[src/rtl/cordic_pkg.sv]
// cordic_pkg: shared constants and types for the folded twiddle rotator.
//   - DW / ITER / KW / IW : data width, iteration count, twiddle index width,
//                           iteration counter width
//   - ANGLE_STEP          : one twiddle step (360/256 deg) in 1/256-degree units
//   - ANGLE_90            : 90 degrees in 1/256-degree units
//   - ATAN_TABLE          : atan(2^-i) in 1/256-degree units, i = 0..15
//   - state_e             : sequencer FSM states
package cordic_pkg;

  localparam int DW   = 16;
  localparam int ITER = 16;
  localparam int KW   = 7;
  localparam int IW   = 4;

  localparam logic signed [DW-1:0] ANGLE_STEP = 16'sd360;
  localparam logic signed [DW-1:0] ANGLE_90   = 16'sd23040;

  localparam logic signed [DW-1:0] ATAN_TABLE [ITER] = '{
    16'sd11520, 16'sd6801, 16'sd3593, 16'sd1824,
    16'sd915,   16'sd458,  16'sd229,  16'sd115,
    16'sd57,    16'sd29,   16'sd14,   16'sd7,
    16'sd4,     16'sd2,    16'sd1,    16'sd0
  };

  typedef enum logic [1:0] {
    ST_IDLE = 2'd0,
    ST_ROT  = 2'd1,
    ST_DONE = 2'd2
  } state_e;

  function automatic logic signed [DW-1:0] atan_lut(input logic [IW-1:0] idx);
    return ATAN_TABLE[idx];
  endfunction

endpackage

[src/rtl/cordic_iter.sv]
// cordic_iter: one combinational CORDIC rotation-mode iteration.
//   x_i, y_i, z_i : current vector and residual angle (signed, DW bits)
//   index_i       : iteration number, used as the shift amount
//   rota_i        : atan(2^-index) for this iteration
//   x_o, y_o, z_o : vector and residual angle after the micro-rotation
// A negative residual angle rotates clockwise, otherwise counter-clockwise.
// Both vector updates use the incoming x/y; all arithmetic wraps at DW bits.
module cordic_iter
  import cordic_pkg::*;
(
  input  logic signed [DW-1:0] x_i,
  input  logic signed [DW-1:0] y_i,
  input  logic signed [DW-1:0] z_i,
  input  logic        [IW-1:0] index_i,
  input  logic signed [DW-1:0] rota_i,
  output logic signed [DW-1:0] x_o,
  output logic signed [DW-1:0] y_o,
  output logic signed [DW-1:0] z_o
);

  logic signed [DW-1:0] x_sh;
  logic signed [DW-1:0] y_sh;

  assign x_sh = x_i >>> index_i;
  assign y_sh = y_i >>> index_i;

  always_comb begin
    x_o = x_i;
    y_o = y_i;
    z_o = z_i;
    if (z_i[DW-1]) begin
      x_o = x_i + y_sh;
      y_o = y_i - x_sh;
      z_o = z_i + rota_i;
    end else begin
      x_o = x_i - y_sh;
      y_o = y_i + x_sh;
      z_o = z_i - rota_i;
    end
  end

endmodule

[src/rtl/cordic_twiddle_seq.sv]
// cordic_twiddle_seq: folded twiddle rotator for the 256-point FFT.
// Accepts one complex sample plus twiddle index k, rotates it by -360*k/256
// degrees using one CORDIC cell stepped over 16 clocks, and returns the
// result (scaled by the CORDIC gain, uncompensated).
//   clk, rst_n          : clock, asynchronous active-low reset
//   in_valid / in_ready : input handshake
//   in_real, in_img     : signed input sample (|v| <= 9000)
//   in_k                : twiddle index 0..127
//   out_valid/out_ready : output handshake
//   out_real, out_img   : rotated sample, held while out_valid is high
//   busy                : high while rotating or holding a result
//   dbg_state           : current FSM state, for observation only
//
// Handshake: a transfer happens on a rising edge where valid and ready are
// both high. in_ready and out_valid are decoded purely from the state
// register; a producer holds its data steady until the transfer occurs.
module cordic_twiddle_seq
  import cordic_pkg::*;
(
  input  logic                 clk,
  input  logic                 rst_n,
  input  logic                 in_valid,
  output logic                 in_ready,
  input  logic signed [DW-1:0] in_real,
  input  logic signed [DW-1:0] in_img,
  input  logic        [KW-1:0] in_k,
  output logic                 out_valid,
  input  logic                 out_ready,
  output logic signed [DW-1:0] out_real,
  output logic signed [DW-1:0] out_img,
  output logic                 busy,
  output state_e               dbg_state
);

  localparam logic [IW-1:0] ITER_LAST = IW'(ITER - 1);

  state_e               state_q;
  logic        [IW-1:0] iter_q;
  logic signed [DW-1:0] x_q, y_q, z_q;
  logic signed [DW-1:0] out_real_q, out_img_q;

  // Next-state values produced by the iteration cell.
  logic signed [DW-1:0] x_d, y_d, z_d;

  // Load values after quadrant pre-rotation.
  logic signed [DW-1:0] x_load, y_load, z_load;
  logic        [DW-1:0] k_low;

  // Indices 64..127 get a fixed -90 degree swap first, so the residual angle
  // only has to cover (-90, 0] degrees, well inside CORDIC convergence.
  // The residual index is k mod 64 in both halves.
  assign k_low = {{(DW-KW+1){1'b0}}, in_k[KW-2:0]};

  always_comb begin
    z_load = $signed(DW'(0) - (k_low * ANGLE_STEP));
    if (in_k[KW-1]) begin
      x_load = in_img;
      y_load = -in_real;
    end else begin
      x_load = in_real;
      y_load = in_img;
    end
  end

  cordic_iter u_iter (
    .x_i     (x_q),
    .y_i     (y_q),
    .z_i     (z_q),
    .index_i (iter_q),
    .rota_i  (atan_lut(iter_q)),
    .x_o     (x_d),
    .y_o     (y_d),
    .z_o     (z_d)
  );

  always_ff @(posedge clk or negedge rst_n) begin
    if (!rst_n) begin
      state_q    <= ST_IDLE;
      iter_q     <= '0;
      x_q        <= '0;
      y_q        <= '0;
      z_q        <= '0;
      out_real_q <= '0;
      out_img_q  <= '0;
    end else begin
      case (state_q)
        ST_IDLE: begin
          if (in_valid) begin
            x_q     <= x_load;
            y_q     <= y_load;
            z_q     <= z_load;
            iter_q  <= '0;
            state_q <= ST_ROT;
          end
        end
        ST_ROT: begin
          x_q    <= x_d;
          y_q    <= y_d;
          z_q    <= z_d;
          iter_q <= iter_q + 1'b1;
          // Last iteration: capture the result straight from the cell.
          if (iter_q == ITER_LAST) begin
            out_real_q <= x_d;
            out_img_q  <= y_d;
            state_q    <= ST_DONE;
          end
        end
        ST_DONE: begin
          if (out_ready) state_q <= ST_IDLE;
        end
        default: state_q <= ST_IDLE;
      endcase
    end
  end

  assign in_ready  = (state_q == ST_IDLE);
  assign out_valid = (state_q == ST_DONE);
  assign busy      = (state_q != ST_IDLE);
  assign out_real  = out_real_q;
  assign out_img   = out_img_q;
  assign dbg_state = state_q;

endmodule
[config.mk]
export PLATFORM = asap7
export DESIGN_NAME = cordic_twiddle_seq
export DESIGN_NICKNAME = d
export VERILOG_FILES = /design/src/rtl/cordic_pkg.sv /design/src/rtl/cordic_iter.sv /design/src/rtl/cordic_twiddle_seq.sv
export SDC_FILE = /design/constraint.sdc
export NUM_CORES = 1
export LEC_CHECK = 0
export BUFFER_PORTS_ARGS = -buffer_cell BUFx2_ASAP7_75t_R
export CAP_MARGIN = 30
export CORE_MARGIN = 2
export CORE_UTILIZATION = 48
export CORNER = BC
export DETAILED_ROUTE_END_ITERATION = 7
export PLACE_DENSITY = 0.64
export SYNTH_ARGS = -nofsm -noshare
export SYNTH_HDL_FRONTEND = slang
export SYNTH_SLANG_ARGS = --single-unit
export TNS_END_PERCENT = 30
[constraint.sdc]
# times in ps, capacitances in fF
create_clock -name clk -period 670 [get_ports clk]
set_input_delay 134 -clock clk [delete_from_list [all_inputs] [get_ports clk]]
set_output_delay 134 -clock clk [all_outputs]
set_load 2 [all_outputs]
==> summary.md, run 1 <==
| Metric | Value |
|---|---|
| Footprint of the multi-input gates | `128 µm²` |
| # Post-CTS Setup Buffers | `0` |
| CP Buf/Inv Count | `3` |
| Crit start category | `flip-flop` |
| Vias in the first global route | `12200` |
| Status | `finished, final reports clean` |
| Tmin final | `538 ps` |
| WL/cell | `2.79 µm` |
| WHS Path Cells | `1` |
| Reg-to-Reg Start | `iter_q[1]` |
| Fraction of registers with async set/reset | `1.00` |
| Worst-Skew Late Latency | `52 ps` |
| CTS Root Cell | `BUFx4` |
| FF/Latch Area | `32.6 µm²` |
| MaxCap Viol Count | `0` |
| Post-synthesis sequential area ratio | `0.186` |
| Gpl congestion | `0.605` |
| Total CTS buffers | `9` |
| Share of cells above drive strength 1 | `0.401` |
| Nets@finish | `1567` |
| Primary FF master, synth | `DFFASRHQNx1` |
| Worst setup path class | `reg2reg` |
| First-pass GRT wire length | `6.90 mm` |
| End of the worst hold path | `out_real[6]` |
| Xor and xnor area share after synthesis | `0.118` |
| Max Fclk | `1860 MHz` |
| Slew margin rel. | `0.361` |
| Synth Cell Area | `175 µm²` |
| Overflow left after global routing | `0` |
| Simple-Gate Fraction of Synth Area | `0.223` |
| Die height | `23.1 µm` |
| Post-route design area | `183 µm²` |
| Reg clk slew, reported paths | `20 ps` |
| Reg2reg path depth | `18` |
| Largest family of logic cells by synthesized area | `compound AO/OA/AOI/OAI gates` |
| Routed wire length | `4.61 mm` |
| Delay-heaviest family, CP | `compound AO/OA/AOI/OAI gates` |
| Layout area overhead | `4.49%` |
| Final clock skew | `3.97 ps` |
| Worst path cell trace | `BUFx3, NAND2x1, OA211x2, AO21x1, AO22x1, NOR2x1, OR2x2, INVx1, FAx1, INVx1, MAJx2, AO211x2, AND4x2, OA211x2, AO221x1, XOR2x2, AO21x1, AO22x2` |
| Ant. Diodes | `0` |
| Flop2flop setup slack | `132 ps` |
| Fillers | `2011` |
| Worst slew pin tran | `204 ps` |
| Die Area | `534 µm²` |
| Via count | `14100` |
| Drc violations | `0` |
| Placed cell areas | `181 µm²` |
| Netlist cell types | `54` |
| Critical path's slowest cell | `DFFASRHQNx1` |
| CTS sink cnt | `86` |
| Util after Layout | `0.509` |
| Syn Area/Cell | `0.122 µm²` |
| Fin cells | `1654` |
| I/O pin cnt | `80` |
| Post-cts repair resize count | `0` |
| FP Rows | `70` |
| Adder-cell share of the synthesized area | `0.0376` |
| Worst EP arrival | `576 ps` |
| Core ar. | `360 µm²` |
| CP required | `709 ps` |
| IO Port Bufs | `79` |
| Hold Vio Cnt, Final | `0` |
| Final slew viol count | `0` |
| Cell total after placement | `1637` |
| Critical path fanouts, max | `67` |
| DPL Wire Length | `3.57 mm` |
| CP Capture Type | `flip-flop` |
| Largest net degree at the start of global routing | `80` |
| Min-Delay Path Class | `reg2reg` |
| Seq cells post-synth | `86` |
| ANT nets after route | `0` |
| DIE WIDTH | `23.1 µm` |
| RSZ-0062 raised after global routing | `false` |
| CTS Hold Buffers Added | `0` |
| Critical Path Max Stage Delay | `45 ps` |
| CTS tree | `built` |
| Compound-gate portion of the synthesized area | `0.355` |
| Fin Setup TNS | `0 ps` |
| DRT iter0 DRCs | `380` |
| Pre-Repair DR Iteration Count | `6` |
| Tot GR Track Use | `0.101` |
| Reg-to-reg endpoint | `x_q[12]` |
| Vias per cell | `8.54` |
| Yosys warns | `1` |
| Clock tree buffer depth | `2` |
| Initial core utilization | `0.487` |
| Hold Startpoint | `out_real[6]` |
| Post-Syn Instances | `1434` |
| Tcrit/Tclk final | `0.802` |
| H-tree Lvls | `3` |
| Final setup fails | `0` |
## cells in the mapped netlist, types with 15 or more instances
| master | instances | area share |
|---|---|---|
| AND2x2 | 96 | 0.048 |
| OA211x2 | 73 | 0.049 |
| NAND2x1 | 90 | 0.045 |
| OAI21x1 | 39 | 0.026 |
| AND3x1 | 44 | 0.022 |
| AOI21x1 | 33 | 0.022 |
| OR2x2 | 43 | 0.021 |
| NOR2x1 | 46 | 0.023 |
| AO221x1 | 21 | 0.017 |
| XOR2x2 | 34 | 0.031 |
| OAI22x1 | 17 | 0.014 |
| OA21x2 | 82 | 0.048 |
| XNOR2x2 | 87 | 0.080 |
| BUFx2 | 101 | 0.042 |
| INVx1 | 114 | 0.028 |
| FAx1 | 15 | 0.017 |
| AOI22x1 | 26 | 0.022 |
| DFFASRHQNx1 | 86 | 0.19 |
| MAJx2 | 27 | 0.020 |
| AO21x1 | 141 | 0.070 |
| OR3x1 | 54 | 0.027 |
## worst max-delay path by stage
stage | from | endpoint | slack [ps] | depth (start not counted)
final | iter_q[1] | x_q[12] | 132 | 18
after global routing | iter_q[2] | out_img[14] | 116 | 17
after CTS | iter_q[2] | out_img[14] | 139 | 17
after detailed placement | in_k[2] | z_q[14] | 131 | 20
after global placement | in_k[2] | z_q[14] | 139 | 20
after floorplan | z_q[15] | z_q[14] | 122 | 24
## cells in the final DEF (no fill, tap or decap), types with 46 or more instances in the layout
master / count
NAND2x1: 90
OR3x1: 54
INVx1: 114
OA21x2: 82
AO21x1: 141
OA211x2: 73
NOR2x1: 46
BUFx2: 82
AND2x2: 96
TIEHIx1: 86
XNOR2x2: 87
DFFASRHQNx1: 86
## layout make-up
class,count,share of cell area
inverter,115,0.0275
tie,86,0.0205
clock inverter,1,0.000557
sequential,86,0.178
clock buffer,15,0.0100
tap,140,0.0223
timing repair buffer,95,0.0403
multi-input combinational,1116,0.701
## routing by layer
layer  wire length [µm]  track usage
M2                 1670        0.227
M3                 2400        0.219
M4                  429       0.0231
M5                  104       0.0189
M6                    7            0
M7                    0            0
## state kept, by name (all words and copies together), names as in the netlist
name	cells
dbg_state	2
iter_q	4
out_img	16
out_real	16
x_q	16
y_q	16
z_q	16
## kinds of logic after synthesis
logic type | after synthesis
xor gates and xnor gates | 128
DFF | 86
other | 1
AOI/OAI and AO/OA | 522
buffers and inverters | 231
and+or+nand+nor | 424
adders and majority gates | 42
## through the flow
| step | hold slack, ps | setup WS (ps) |
|---|---|---|
| floorplan | 37.3 | 122 |
| global placement | 38.3 | 139 |
| detailed placement | 38.4 | 131 |
| CTS | 38.5 | 139 |
| global route | 39.4 | 116 |
| finish | 38.3 | 132 |
Power of run 1 is not shown: default switching activity piles up to over one toggle a cycle in this logic, so the estimate is an artifact.
==> run 2: changes to the inputs <==
==> constraint.sdc (replaced) <==
# times in ps, capacitances in fF
create_clock -name clk -period 555 [get_ports clk]
set_input_delay 111 -clock clk [delete_from_list [all_inputs] [get_ports clk]]
set_output_delay 111 -clock clk [all_outputs]
set_load 2 [all_outputs]
==> summary.md, run 2 (same netlist as run 1, synthesis figures left out) <==
| Metric | Value |
|---|---|
| Pre-Repair DR Iteration Count | `5` |
| Highest-count cells in the layout ignoring fill and taps | `AO21x1, INVx1, AND2x2` |
| Min-Delay Path Class | `reg2reg` |
| Die Area | `534 µm²` |
| Worst path depth | `21` |
| Tcrit/Tclk final | `0.924` |
| Drc violations | `0` |
| Core ar. | `360 µm²` |
| Worst path cell trace | `INVx2, NAND2x1, AND2x2, NAND2x1, OA211x2, NOR2x1, OR2x2, FAx1, FAx1, FAx1, INVx1, MAJx2, OA22x2, AOI211x1, OA22x2, OR3x1, MAJx2, MAJx2, XNOR2x2, AO21x1, AOI22x1` |
| DRT iter0 DRCs | `404` |
| Final setup fails | `0` |
| CP required | `594 ps` |
| Reg clk slew, reported paths | `20 ps` |
| Flop2flop setup slack | `42 ps` |
| Tmin final | `513 ps` |
| DPL Wire Length | `3.61 mm` |
| CP Launch Point | `iter_q[1]` |
| Share of cells above drive strength 1 | `0.406` |
| Fin Setup TNS | `0 ps` |
| Gpl congestion | `0.607` |
| IO Port Bufs | `79` |
| Die height | `23.1 µm` |
| Clock tree buffer depth | `2` |
| Initial core utilization | `0.487` |
| CP Buf/Inv Count | `2` |
| Critical Path Max Stage Delay | `72 ps` |
| Reg-to-Reg Start | `iter_q[1]` |
| Critical path's slowest cell | `DFFASRHQNx1` |
| Nets@finish | `1583` |
| Fillers | `1963` |
| DR WL M3 | `2.49 mm` |
| CTS tree | `built` |
| CTS sink cnt | `86` |
| Routed wire length | `4.65 mm` |
| Crit start category | `flip-flop` |
| DIE WIDTH | `23.1 µm` |
| Final slew viol count | `0` |
| Commonest non-fill, non-tap cell in the layout | `AO21x1` |
| FP Rows | `70` |
| Critical path fanouts, max | `18` |
| FF/Latch Area | `32.6 µm²` |
| First-pass GRT wire length | `6.95 mm` |
| Via count | `14100` |
| Worst-Skew Late Latency | `51 ps` |
| MaxCap Viol Count | `0` |
| M4 wire length | `418 µm` |
| Vias per cell | `8.46` |
| Setup crit end | `z_q[14]` |
| Worst EP arrival | `552 ps` |
| Delay-heaviest family, CP | `adder cells` |
| M2 WL | `1.67 mm` |
| Overflow left after global routing | `0` |
| H-tree Lvls | `3` |
| Status | `finished, final reports clean` |
| Worst slew pin tran | `225 ps` |
| Reg2reg path depth | `21` |
| Slew margin rel. | `0.297` |
| Ant. Diodes | `0` |
| Largest net degree at the start of global routing | `57` |
| Worst setup path class | `reg2reg` |
| Vias in the first global route | `12100` |
| Tot GR Track Use | `0.102` |
| WL/cell | `2.79 µm` |
| I/O pin cnt | `80` |
| Max Fclk | `1950 MHz` |
| Util after Layout | `0.512` |
| ANT nets after route | `0` |
| CTS Root Cell | `BUFx4` |
| Total CTS buffers | `9` |
| CP Capture Type | `flip-flop` |
| Footprint of the multi-input gates | `128 µm²` |
| Hold Vio Cnt, Final | `0` |
| Final clock skew | `3.73 ps` |
| Top Layer Used | `M5` |
| RSZ-0062 raised after global routing | `false` |
| Layout area overhead | `5.08%` |
| Reg-to-reg endpoint | `z_q[14]` |
| CTS Hold Buffers Added | `0` |
| # Post-CTS Setup Buffers | `0` |
| Post-cts repair resize count | `0` |
## run 2: cell count changes in the layout (fill, tap and decap cells not counted)
cell	before	now
BUFx12	3	0
BUFx12f	1	0
BUFx2	82	79
BUFx3	14	27
BUFx6f	1	5
BUFx8	0	3
INVx3	0	1
INVx5	1	0
## run 2: how the worst min path moves through the flow
stage | slack, ps | startpoint | to | cells after the start
after floorplan | 37 | out_img[3] | out_img[3] | 1
final | 39 | out_real[4] | out_real[4] | 1
after detailed placement | 39 | out_img[9] | out_img[9] | 1
after CTS | 39 | out_img[9] | out_img[9] | 1
after global placement | 38 | out_real[3] | out_real[3] | 1
after global routing | 39 | out_img[9] | out_img[9] | 1
## run 2: layout make-up
type	count	area share
clock buffers	12	0.00783
clock inverters	1	0.000395
inverters	115	0.0274
multi-input cells	1116	0.697
flip-flops and latches	86	0.177
well taps	140	0.0221
tie cells	86	0.0204
repair buffers	111	0.0480
## run 2: per-layer routing
metal	GRT usage	vias up
M7	0	-
M5	0.0147	0
M2	0.232	7971
M1	-	5143
M4	0.0183	78
M3	0.225	916
M6	0	0
## run 2: metrics by stage
stage / instances / worst slack [ps] / hold WS, ps / instance area (µm²)
finish: 1667 / 42.2 / 38.6 / 184
global route: 1667 / 24.4 / 39.3 / 184
detailed placement: 1654 / 42.8 / 38.5 / 183
global placement: 1654 / 48.4 / 38.3 / 183
CTS: 1667 / 44.9 / 38.7 / 184
floorplan: 1519 / 6.59 / 37.3 / 179
Power of run 2 is left out for the same reason.
